--- src/rtl/instr_encoder.sv ---
// LEGv8 instruction encoder: turns symbolic requests into 32-bit words and
// queues them in a small FIFO delivered over a valid/ready stream.
module instr_encoder #(
    parameter int DEPTH = 4,
    parameter int CNTW  = 3
) (
    input  logic            clk,
    input  logic            reset,
    input  logic            in_valid,
    output logic            in_ready,
    input  logic [2:0]      in_op,
    input  logic [4:0]      in_rd,
    input  logic [4:0]      in_rn,
    input  logic [4:0]      in_rm,
    input  logic [18:0]     in_imm,
    output logic            out_valid,
    input  logic            out_ready,
    output logic [31:0]     out_instr,
    output logic [CNTW-1:0] count,
    output logic            err,
    output logic [7:0]      err_count
);

    localparam int PW = $clog2(DEPTH);

    logic [31:0]     mem_q [DEPTH];
    logic [31:0]     mem_d [DEPTH];
    logic [PW-1:0]   wr_ptr_q, wr_ptr_d;
    logic [PW-1:0]   rd_ptr_q, rd_ptr_d;
    logic [CNTW-1:0] count_q, count_d;
    logic [31:0]     out_instr_q, out_instr_d;
    logic            err_q, err_d;
    logic [7:0]      err_count_q, err_count_d;

    logic [31:0] word;
    logic        bad;
    logic        imm_oor;
    logic        accept, push, pop;

    // D-type offsets must fit a signed 9-bit field
    assign imm_oor = (in_imm[18:9] != {10{in_imm[8]}});

    always_comb begin
        word = '0;
        bad  = 1'b0;
        case (in_op)
            3'b000: word = {11'b10001011000, in_rm, 6'b000000, in_rn, in_rd};
            3'b001: word = {11'b11001011000, in_rm, 6'b000000, in_rn, in_rd};
            3'b010: word = {11'b10001010000, in_rm, 6'b000000, in_rn, in_rd};
            3'b011: word = {11'b10101010000, in_rm, 6'b000000, in_rn, in_rd};
            3'b100: begin
                word = {11'b11111000010, in_imm[8:0], 2'b00, in_rn, in_rd};
                bad  = imm_oor;
            end
            3'b101: begin
                word = {11'b11111000000, in_imm[8:0], 2'b00, in_rn, in_rd};
                bad  = imm_oor;
            end
            3'b110: word = {8'b10110100, in_imm, in_rd};
            default: bad = 1'b1;
        endcase
    end

    assign in_ready  = !reset && (count_q != CNTW'(DEPTH));
    assign out_valid = (count_q != '0);
    assign accept    = in_valid && in_ready;
    assign push      = accept && !bad;
    assign pop       = out_valid && out_ready;

    always_comb begin
        mem_d       = mem_q;
        wr_ptr_d    = wr_ptr_q;
        rd_ptr_d    = rd_ptr_q;
        count_d     = count_q;
        out_instr_d = out_instr_q;
        err_d       = accept && bad;
        err_count_d = err_count_q;

        if (push) begin
            mem_d[wr_ptr_q] = word;
            wr_ptr_d        = wr_ptr_q + PW'(1);
        end
        if (pop) begin
            rd_ptr_d = rd_ptr_q + PW'(1);
        end
        case ({push, pop})
            2'b10:   count_d = count_q + CNTW'(1);
            2'b01:   count_d = count_q - CNTW'(1);
            default: count_d = count_q;
        endcase

        // Registered head: keeps the last word visible once the FIFO empties
        if (count_d != '0) begin
            out_instr_d = mem_d[rd_ptr_d];
        end

        if (err_d && (err_count_q != 8'hFF)) begin
            err_count_d = err_count_q + 8'd1;
        end
    end

    always_ff @(posedge clk) begin
        mem_q <= mem_d;
    end

    always_ff @(posedge clk) begin
        if (reset) begin
            wr_ptr_q    <= '0;
            rd_ptr_q    <= '0;
            count_q     <= '0;
            out_instr_q <= '0;
            err_q       <= 1'b0;
            err_count_q <= '0;
        end else begin
            wr_ptr_q    <= wr_ptr_d;
            rd_ptr_q    <= rd_ptr_d;
            count_q     <= count_d;
            out_instr_q <= out_instr_d;
            err_q       <= err_d;
            err_count_q <= err_count_d;
        end
    end

    assign out_instr = out_instr_q;
    assign count     = count_q;
    assign err       = err_q;
    assign err_count = err_count_q;

endmodule

--- config.mk ---
export PLATFORM = asap7
export DESIGN_NAME = instr_encoder
export DESIGN_NICKNAME = d
export VERILOG_FILES = /design/src/rtl/instr_encoder.sv
export SDC_FILE = /design/constraint.sdc
export NUM_CORES = 1
export LEC_CHECK = 0
export BUFFER_PORTS_ARGS = -buffer_cell BUFx4_ASAP7_75t_R
export CORE_ASPECT_RATIO = 1.4
export CORE_MARGIN = 1
export CORE_UTILIZATION = 60
export CORNER = BC
export DETAILED_ROUTE_END_ITERATION = 16
export PLACE_DENSITY = 0.83
export SLEW_MARGIN = 25
export SYNTH_ARGS = -nofsm -noshare
export SYNTH_HDL_FRONTEND = slang
export SYNTH_SLANG_ARGS = --single-unit
export TNS_END_PERCENT = 10
--- constraint.sdc ---
# times in ps, capacitances in fF
create_clock -name clk -period 371 [get_ports clk]
set_input_delay 74.2 -clock clk [delete_from_list [all_inputs] [get_ports clk]]
set_output_delay 74.2 -clock clk [all_outputs]
set_load 0.5 [all_outputs]
==> metrics list, run 1 <==
- Clock-pin slew on the worst setup and hold paths: 13 ps
* Clock root buffer master: BUFx4
- In this run the critical register-to-register path is captured at out_instr[15].
* Highest clock rate: 3.36 GHz
* M4 Wirelength: 257 µm
- Switching share of power: 0.316
* Number of post-CTS setup repair buffers: 0
- Of the total synthesized cell area, the portion taken by full adders, half adders and majority gates is 0.
- Most numerous cell on the critical path: AO21x1
* Post-detailed-route wirelength per cell: 2.28 µm
- In this run the worst hold path is classified as register to register.
* Post-detailed-route via-to-cell ratio: 7.69
* Post-cts repair resize count: 0
* Register-to-register setup slack: 74 ps
- Buffers placed on the I/O ports in this run total 86.
- Leakage Power: 84.0 nW
- The worst hold path begins at mem_q[127].
- Setup violations remaining at the end of the flow were counted as 0.
- Setup TNS: 0 ps
- Routed length on M2: 935 µm
- Before antenna repair, the detailed router went through 4 iterations.
* Design internal power: 1.89 mW
- Avg Cell Area, Syn: 0.133 µm²
- Async set or reset register ratio after synthesis: 0
* Dpl hpwl: 1790 µm
- For this run, the number of Yosys warnings is 1.
* DRC Markers: 0
- Initial DRC Count: 264
- The final layout contains 1,029 nets.
- In this run the top signal layer used is M5.
- After synthesis, the most frequently instantiated cells are DFFHQNx1 (176), AO21x1 (131), INVx1 (106).
- From synthesis to final layout, the design area changed by 11.9%.
* Yosys cell types: 38
- The number of antenna diodes in the final layout is 0.
- The initial utilization of the core area, before any placement, comes to 0.610.
- After technology mapping, the gate count stands at 922.
- Entering global routing, the biggest net connects 44 pins.
- On the critical path, the stage with the largest delay is an instance of DFFHQNx1.
- Library cell occupying the most area in the post-synthesis netlist: DFFHQNx1
- Layout cell share with drive strength beyond 1: 0.253
- STA classifies the critical path startpoint as a register.
- Hold-fix buffers at CTS: 0
* Portion of total power attributed to combinational logic: 0.359
* Category of the most critical setup path: register to register
* CTS tree: built
- The detail route stage leaves a number of antenna-violating nets equal to 0.
- After floorplanning, the core was sized to cover 202 µm².
- Result of the run: completed
- Across every metal layer, demand over resource in global routing totals 0.118.
* Top-area cell type share of the netlist area: 0.418
* Synthesized Nets: 963
- The total overflow left after global routing is 0.
* Slew at the pin closest to its max-slew limit: 117 ps
- The count of final max-slew check failures came to 0.
* Worst hold path stage count: 1
* I/O pin cnt: 87
- After detailed routing, the total wire length is 2570 µm.
- Data on the critical path is required at its endpoint by 425 ps.
* Compound-Gate Fraction of Synth Area: 0.301
* Utilization after layout: 0.682
- Of the total synthesized cell area, the portion taken by XOR and XNOR cells is 0.0131.
- Hold Fails Final Rpt: 0
- At the later pin of the worst-skew pair, clock insertion delay measures 64 ps.
* Biggest area contributors in the synthesized netlist: DFFHQNx1 (42%), AO21x1 (9.3%), OAI22x1 (4.5%), AND3x1 (4.3%), NAND2x1 (4.3%)
* Clock network fraction of total power: 0.238
- Die ar.: 267 µm²
* Crit-path cells: NAND2x1, OA211x2, AND4x2, AND2x2, AO21x1, AO21x1, AO221x1
- Last weighted congestion value of the routability-driven placer: 0.559
* CP max stage delay: 58 ps
- Worst-case reg-to-reg path depth: 7
- Deepest level of the CTS H-tree: 4
- Row Count: 62
* Crit Path Max Fanout: 13
- The smallest clock period supported by the final layout is computed as 297 ps.
- By area, the combinational part of the netlist is dominated by compound AO/OA/AOI/OAI gates.
* Flip-flop cell with the highest count after synthesis: DFFHQNx1
- TritonCTS created 17 clock buffers.
- The tool flagged a number of max-cap violations equal to 0.
* Width of the die: 14.1 µm
- The routed design uses 1320 µm of M3 wire.
- The first global-routing pass estimated 4030 µm of wire.
- In the finished design, the share of the clock period the worst path needs comes to 0.802.
* Via count of the first global-routing pass: 7,898
- CTS max path bufs: 2
- Endpoint kind of the worst setup timing path: register
- For this design, the sink count on the clock tree is 176.
* Hold-critical path endpoint: mem_q[127]
- Part of the total power dissipated in sequential elements: 0.403
* Via total after detailed routing: 8,654
- Total power divided by cell area: 20,100 nW/µm²
- Of the total synthesized cell area, the portion taken by AND, OR, NAND and NOR gates is 0.182.
- Seq/Total Area, Yosys: 0.418
- Counting flops and latches in the post-synthesis netlist gives 176.
* Worst slew margin relative to its limit: 0.633
- Clock skew on the completed layout was measured at 3.97 ps.
- The mapped netlist covers 123 µm².
* Power spent charging and discharging nets: 0.873 mW
- Setup repair after global routing left no endpoint under its margin.
* FF-to-FF Start: count[0]
- VDD sags by at most 5.70 mV.
- Data arrives at the worst endpoint at 351 ps.
- Leading cell type by number of instances after synthesis: DFFHQNx1
* DIE HEIGHT: 18.9 µm
registers in the layout, summed over array words and instances, names as in the netlist:
name and flops:
rd_ptr_q 2, out_instr 32, mem_q 128, wr_ptr_q 2
err_count 8, err 1, count 3
power by group through the flow:
stage	sequential, mW	clock [mW]	combinational (mW)
4_1_cts	1.11	0.660	0.989
2_1_floorplan	1.12	0	0.822
3_5_place_dp	1.14	0	0.984
3_3_place_gp	1.14	0	0.979
6_report	1.11	0.657	0.992
5_1_grt	1.12	0.679	1.03
how the worst max path moves through the flow:
stage / from / end / cells past startpoint
detailed placement: in_op[2] / out_instr[8] / 8
CTS: count[0] / out_instr[15] / 7
finish: count[0] / out_instr[15] / 7
global route: count[0] / out_instr[15] / 7
floorplan: in_imm[17] / mem_q[29] / 10
global placement: in_imm[8] / mem_q[25] / 9
per-layer routing:
metal,GRT usage,up-vias
M1,-,3333
M2,0.262,4757
M3,0.247,505
M4,0.0364,59
M5,0.0273,0
M6,0,0
M7,0,-
through the flow:
step	hold WS (ps)	instance area (µm²)	instances	power, mW	setup WS [ps]
floorplan	31.6	123	922	1.94	95.0
global placement	32.5	132	1093	2.12	31.4
detailed placement	32.7	132	1093	2.12	29.0
CTS	33.5	137	1125	2.76	77.3
global route	31.7	137	1125	2.83	68.1
finish	33.5	137	1125	2.76	73.6
worst max-delay path: cells and delay by family (launching register included):
| family | cells | cell delay, ps |
|---|---|---|
| simple gates | 3 | 104 |
| compound gates | 4 | 122 |
| flops | 1 | 58 |
layout make-up:
cell class | instances | area [µm²]
Fill cell | 1006 | 64.1
Multi-Input combinational cell | 575 | 61.1
Sequential cell | 176 | 51.3
Timing Repair Buffer | 112 | 11.1
Clock inverter | 9 | 0.991
Tap cell | 124 | 3.62
Inverter | 106 | 4.64
Clock buffer | 23 | 4.74
kinds of logic after synthesis:
family / Yosys count
buf+inv: 171
simple gates: 244
flops: 176
compound gates: 321
xor+xnor: 10
placed cells by master, fill, tap and decap left out, drive strengths merged, types with 2 or more instances in the layout:
master / netlist / routed
OA211: 13 / 13
OAI21: 15 / 15
NOR3: 2 / 2
AND3: 61 / 61
AO21: 134 / 134
AOI21: 10 / 10
NOR2: 54 / 54
OR2: 9 / 9
OA21: 38 / 38
AOI211: 28 / 28
NAND2: 63 / 63
AND2: 25 / 25
AND4: 10 / 10
OR4: 6 / 6
INV: 106 / 114
OA31: 2 / 2
OAI22: 38 / 38
OR3: 9 / 9
AO22: 6 / 6
NAND3: 3 / 3
AO221: 29 / 29
XNOR2: 9 / 9
AO32: 6 / 6
BUF: 65 / 135
DFFHQN: 176 / 176
No activity file was read; power rests on OpenSTA's default activity.
==> run 2, diff against run 1 <==
- clock period: 371 -> 300 ps (I/O delays scaled with it)
==> run 2 against run 1 <==
Effect of this change: total power grew 29%; worst setup slack worse by 41 ps; non-clock buffer count up 19; wire length up 0.78%; count of clock-buffer cells in the layout up 2; fmax up 11%; combinational power rose by 24%; global-route usage up 0.18 points; design area increased by 2.3%; register-to-register slack worse by 41 ps; critical path type unchanged; largest cell class unchanged; largest power group unchanged.
==> metrics list, run 2 (synthesized netlist as in run 1, its figures left out) <==
- Post-detailed-route wirelength per cell: 2.26 µm (-0.81%)
* Category of the most critical setup path: register to register
- Core ar.: 202 µm² (unchanged)
* Worst Path Required: 352 ps (-73 ps)
- Relative to the synthesized area, the layout overhead comes to 14.4%.
- The arrival time of the worst setup path was 320 ps (-31 ps).
- Shortest clock period the worst path allows after layout: 268 ps (-29.5 ps)
- GR Overflow Total: 0 (unchanged)
- Layout cell share with drive strength beyond 1: 0.266 (+0.0132)
- Clock Sink Count: 176 (unchanged)
* Via total after detailed routing: 8,573 (-0.94%)
- CTS buffer count: 17 (unchanged)
* Number of post-CTS setup repair buffers: 0 (unchanged)
- The count of final max-slew check failures was 0 (unchanged).
* M4 Wirelength: 280 µm (+8.9%)
- Maximum ir drop on the vdd rail: 8.19 mV (+44%)
- The DRC violations left is 0 (unchanged).
* Worst slew margin relative to its limit: 0.685 (+0.0519)
- The maximum single-stage delay on the critical path was 57 ps (about the same).
* Hold-fix buffers at CTS: 0 (unchanged)
* Endpoint kind of the worst setup timing path: register
* Crit path max-delay cell type: DFFHQNx1
* Sum of M3 wire segment lengths after detailed routing: 1340 µm (+1.9%)
- The clock slew seen by the registers of the worst setup and hold paths was 13 ps (about the same).
- The flip-flop count of the largest register, all copies and words added was 128 (unchanged).
- The final weighted congestion of routability-driven global placement came to 0.563 (+0.68%).
- Register-to-register setup slack: 32 ps (-41 ps)
- Overall fraction of global-route tracks in use: 0.120 (+0.00182)
- The worst clock skew on the final layout is 3.85 ps (-0.119 ps).
- The reported leakage power came to 88.2 nW (+5.0%).
- Setup slack at placement: 1.52 ps (-27.5 ps)
- Input/output buffers: 86 (unchanged)
- Utilization after layout: 0.698 (+0.0155)
- The number of max-cap violations is 0 (unchanged).
- The number of nets in the layout is 1,048 (+1.8%).
* Row Count: 62 (unchanged)
* Slew at the pin closest to its max-slew limit: 101 ps (-16.6 ps)
- The total instance count after detailed placement was 1,112 (+1.7%).
- The maximum clock path buffer count is 2 (unchanged).
- Post-cts repair resize count: 0 (unchanged)
- The total count of hold-check failures in the final report was 0 (unchanged).
- Dpl hpwl: 1860 µm (+3.8%)
* Crit-path cells: NAND3x1, AND2x4, XNOR2x2, AO21x1, BUFx6f, OR2x2, OA211x2, AOI211x1
- The total power draw was 3.57 mW (+29%).
- Router iterations before antenna repair: 4 (unchanged)
- The standard cell area after detailed placement is 134 µm² (+1.7%).
- Initial core utilization: 0.610 (unchanged)
- Setup TNS: 0 ps (unchanged)
- FF-to-FF Start: count[1]
- The insertion delay to the later sink of the worst-skew pair came to 64 ps (about the same).
* CTS tree: built
- The root buffer cell chosen for the clock tree is BUFx4.
- The total number of H-tree levels was 4 (unchanged).
- Final setup margin: 32.1 ps (-41.5 ps)
* Register name with the most flops: mem_q
* Result of the run: completed
* Reg2reg end: out_instr[20]
- The total inserted antenna cells was 0 (unchanged).
- In this run the worst setup path terminates at out_instr[20].
- Final period utilization: 0.893 (+0.0914)
- The width of the chip came to 14.1 µm (unchanged).
- The number of global-route vias before repair came to 7,955 (+0.72%).
* DIE HEIGHT: 18.9 µm (unchanged)
- The count of boundary I/O pins was 87 (unchanged).
* Startpoint type of the worst setup path: register
* Worst hold margin: 30.6 ps (-2.89 ps)
- Total power divided by cell area: 25,400 nW/µm² (+26%)
* Total wire length after detailed routing: 2590 µm (+0.78%)
- The worst reg2reg path depth was 8 (+1).
- The number of routed nets with antenna violations was 0 (unchanged).
* Highest clock rate: 3.73 GHz (+11%)
* Post-route non-filler standard cell count: 1,143 (+1.6%)
* Class of the tightest hold or removal check: input pin to register
- Post-route cell area: 141 µm² (+2.3%)
- Source of the critical timing path: count[1]
- The area enclosed by the die boundary came to 267 µm² (unchanged).
* Post-detailed-route via-to-cell ratio: 7.50 (-2.5%)
- Unrepaired setup endpoints after global routing: false
- The number of setup violations in the final report is 0 (unchanged).
* Largest net degree at the start of global routing: 41 (-6.8%)
* Routed length on M2: 915 µm (-2.1%)
- Crit Path Max Fanout: 15 (+2)
- Wire length of the first global-routing pass: 4070 µm (+1.1%)
* Top library cells by usage in the layout, fill and taps aside: DFFHQNx1 (176), AO21x1 (131), INVx1 (106)
- Leaving out fill and tap cells, the most frequent cell in the layout is DFFHQNx1.
- The violation count after the first detailed-routing iteration came to 202 (-23%).
## run 2: cell count changes in the layout (fill, tap and decap cells not counted), sizes merged
cell | before | now
CKINVDC | 1 | 0
BUF | 135 | 156
INV | 114 | 112
## run 2: worst min path at each step
stage,from,endpoint,slack (ps),depth (start not counted)
after floorplan,mem_q[127],mem_q[127],32,1
after global placement,mem_q[127],mem_q[127],33,1
after detailed placement,mem_q[95],mem_q[95],33,1
after CTS,in_rd[3],mem_q[67],26,3
after global routing,in_rd[3],mem_q[67],28,3
final,in_rd[3],mem_q[67],31,3
## run 2: layer usage
metal,global-route usage,up-vias,share of wire
M7,0,-,0
M6,0,0,0
M5,0.0249,0,0.018
M4,0.0359,58,0.11
M3,0.252,554,0.52
M2,0.268,4591,0.35
M1,-,3370,-
## run 2: critical path, delay by kind of cell, from the launching register on
kind                   cells  cell delay (ps)
buffers and inverters      1               22
AND/OR/NAND/NOR            3               71
XOR/XNOR                   1               35
AO/OA/AOI/OAI              3               64
flip-flops                 1               57
## run 2: power by group
part	internal [mW]	switching, mW
registers	1.24	0.140
logic	0.646	0.589
clock network	0.601	0.353
total	2.49	1.08
## run 2: layout make-up
type                       count  area [µm²]
fill                        1014        61.0
multi-input combinational    575        61.1
clock buffer                  25        6.14
tap                          124        3.62
sequential                   176        51.3
timing repair buffer         131        13.3
inverter                     106        4.64
clock inverter                 6       0.539
==> run 3, diff against run 2 <==
- CORE_ASPECT_RATIO: 1.4 -> default
==> run 3 against run 2 <==
Effect of this change: cell count is 1.9% lower; sequential power hardly changed; worst setup slack better by 1.9 ps; clock power is 3.1% lower; non-clock buffer count is 3 lower; sequential share of layout area is 0.21 points higher; via count is 2.6% higher; design area is 0.56% lower; flip-flop and latch count stayed put; clock skew is 3.6 ps higher.
==> metrics list, run 3 (synthesized netlist as in run 1, its figures left out) <==
- The number of buffers added by the clock tree synthesis step is 17 (unchanged).
* Antenna fix cells: 0 (unchanged)
- Slew at the pin closest to its max-slew limit: 89.7 ps (-11.1 ps)
- CTS max path bufs: 2 (unchanged)
- Worst hold path stage count: 3 (unchanged)
- The per-cell routed wire length is 2.33 µm (+2.9%).
- Width of the die: 16.3 µm (+16%)
- Final clock skew: 7.41 ps (+3.55 ps)
* Worst hold margin: 26.6 ps (-3.99 ps)
- The effective utilization at floorplan was 0.614 (+0.00435).
- Counting flops per register, the top entry is mem_q.
- Row Count: 52 (-16%)
- The maximum net fanout on the critical path is 16 (+1).
- Area taken by flip-flops and latches: 51.3 µm² (unchanged)
* Clock Sink Count: 176 (unchanged)
* Maximum ir drop on the vdd rail: 7.64 mV (-6.8%)
- The global-route wire length before repair is 4080 µm (+0.15%).
- The DRC violations left is 0 (unchanged).
* Last weighted congestion value of the routability-driven placer: 0.587 (+4.3%)
- Footprint of the multi-input gates: 61.1 µm² (unchanged)
- The time the worst path needs with I/O delays and setup was 266 ps (-1.93 ps).
* Most common library cell in the layout ignoring fill and taps: DFFHQNx1
* Worst Path Required: 350 ps (-2 ps)
- Via count of the first global-routing pass: 8,060 (+1.3%)
- The arrival time of the worst setup path was 316 ps (-4 ps).
- The number of routed nets with antenna violations came to 0 (unchanged).
- Final nets: 1,045 (-0.29%)
- Clock-pin slew on the worst setup and hold paths: 15 ps (about the same)
* Worst slew margin relative to its limit: 0.720 (+0.0348)
- Worst-case reg-to-reg path depth: 8 (unchanged)
* Unrepaired setup endpoints after global routing: false
* Hold-fix buffers at CTS: 0 (unchanged)
- The flow ran to the end, and the final reports show no timing, DRC or antenna violations.
- Leakage Power: 87.7 nW (-0.53%)
- The total number of H-tree levels is 4 (unchanged).
- The tightest min-delay check is of the input pin to register type.
- Insertion delay to the later sink of the worst-skew pair: 66 ps (+3 ps)
* Number of post-CTS setup repair buffers: 0 (unchanged)
- Total wire length after detailed routing: 2610 µm (+0.89%)
- Number of flip-flops under the largest register name: 128 (unchanged)
- The total core area came to 200 µm² (-0.71%).
- The count of final max-slew check failures was 0 (unchanged).
- The total global routing overflow came to 0 (unchanged).
- Die ar.: 266 µm² (-0.30%)
- The part of the cycle the worst path needs was 0.886 (-0.00644).
- Setup TNS: 0 ps (unchanged)
* Largest net degree at the start of global routing: 44 (+7.3%)
- Post-cts repair resize count: 0 (unchanged)
- The total count of hold-check failures in the final report was 0 (unchanged).
* Clock root buffer master: BUFx4
* DIE HEIGHT: 16.3 µm (-14%)
- Overall fraction of global-route tracks in use: 0.120 (+0.000164)
- Initial DRC Count: 211 (+4.5%)
- The critical path in this run is classified as register to register.
* Endpoint kind of the worst setup timing path: register
* CTS tree: built
- Layout cell share with drive strength beyond 1: 0.265 (-0.00144)
- The final-layout fill cell count came to 974 (-3.9%).
* Area grow syn2layout: 13.8%
- Via total after detailed routing: 8,799 (+2.6%)
- Total power divided by cell area: 25,400 nW/µm² (+0.14%)
* Max-capacitance violation count: 0 (unchanged)
* Startpoint type of the worst setup path: register
* Highest clock rate: 3.76 GHz (+0.73%)
* I/O pin cnt: 87 (unchanged)
- Input/output buffers: 86 (unchanged)
* Setup-violating endpoint count in the final report: 0 (unchanged)
- Router iterations before antenna repair: 4 (unchanged)
- Dpl hpwl: 1810 µm (-2.5%)
- In the layout the commonest cells are DFFHQNx1 (176), AO21x1 (131), INVx1 (106).
* Post-detailed-route via-to-cell ratio: 7.85 (+4.7%)
run 3: cell count changes in the layout (fill, tap and decap cells not counted):
| cell | delta |
|---|---|
| BUFx12 | +2 |
| BUFx2 | +2 |
| BUFx24 | -2 |
| BUFx3 | -5 |
| BUFx6f | +2 |
| CKINVDCx5p33 | +1 |
| INVx3 | -3 |
| INVx5 | +1 |
run 3: routing by layer:
| layer | wire (µm) | share of wire | vias up | GRT usage |
|---|---|---|---|---|
| M1 | - | - | 3365 | - |
| M2 | 942 | 0.36 | 4750 | 0.279 |
| M3 | 1260 | 0.48 | 601 | 0.235 |
| M4 | 329 | 0.13 | 83 | 0.0387 |
| M5 | 76 | 0.029 | 0 | 0.0322 |
| M6 | 0 | 0 | 0 | 0 |
| M7 | 0 | 0 | - | 0 |
run 3: metrics by stage:
stage | util | total power, mW | worst slack [ps] | cell area [µm²] | instances
after floorplan | - | 2.40 | 38.2 | 123 | 922
after global placement | 0.666 | 2.64 | 11.1 | 133 | 1089
after detailed placement | 0.666 | 2.65 | 8.33 | 133 | 1089
after CTS | 0.699 | 3.55 | 38.7 | 140 | 1121
after global routing | 0.699 | 3.64 | 27.4 | 140 | 1121
final | 0.699 | 3.55 | 34.1 | 140 | 1121
run 3: cell type report:
type,count,share of cell area
clock buffer,27,0.0420
inverter,106,0.0332
sequential,176,0.367
timing repair buffer,128,0.0941
clock inverter,5,0.00532
tap,104,0.0217
multi-input combinational,575,0.437
run 3: final timing paths:
| path | slack [ps] | from | to |
|---|---|---|---|
| setup reg to reg | 34 | count[1] | out_instr[16] |
| hold reg to reg | 33 | mem_q[127] | mem_q[127] |
| setup / recovery | 34 | count[1] | out_instr[16] |
| hold / removal | 27 | in_rd[2] | mem_q[66] |
run 3: worst max-delay path: stages, from the launching register on:
cell	delay (ps)
DFFHQNx1	58
NAND3x1	28
AND2x4	22
XNOR2x2	35
AO21x1	25
BUFx6f	21
OR2x2	21
OA211x2	25
AOI211x1	11
run 3: power breakdown:
| part | internal (mW) | total, mW | switching, mW |
|---|---|---|---|
| logic | 0.655 | 1.25 | 0.591 |
| registers | 1.24 | 1.38 | 0.144 |
| clock network | 0.567 | 0.925 | 0.357 |
| total | 2.46 | 3.55 | 1.09 |
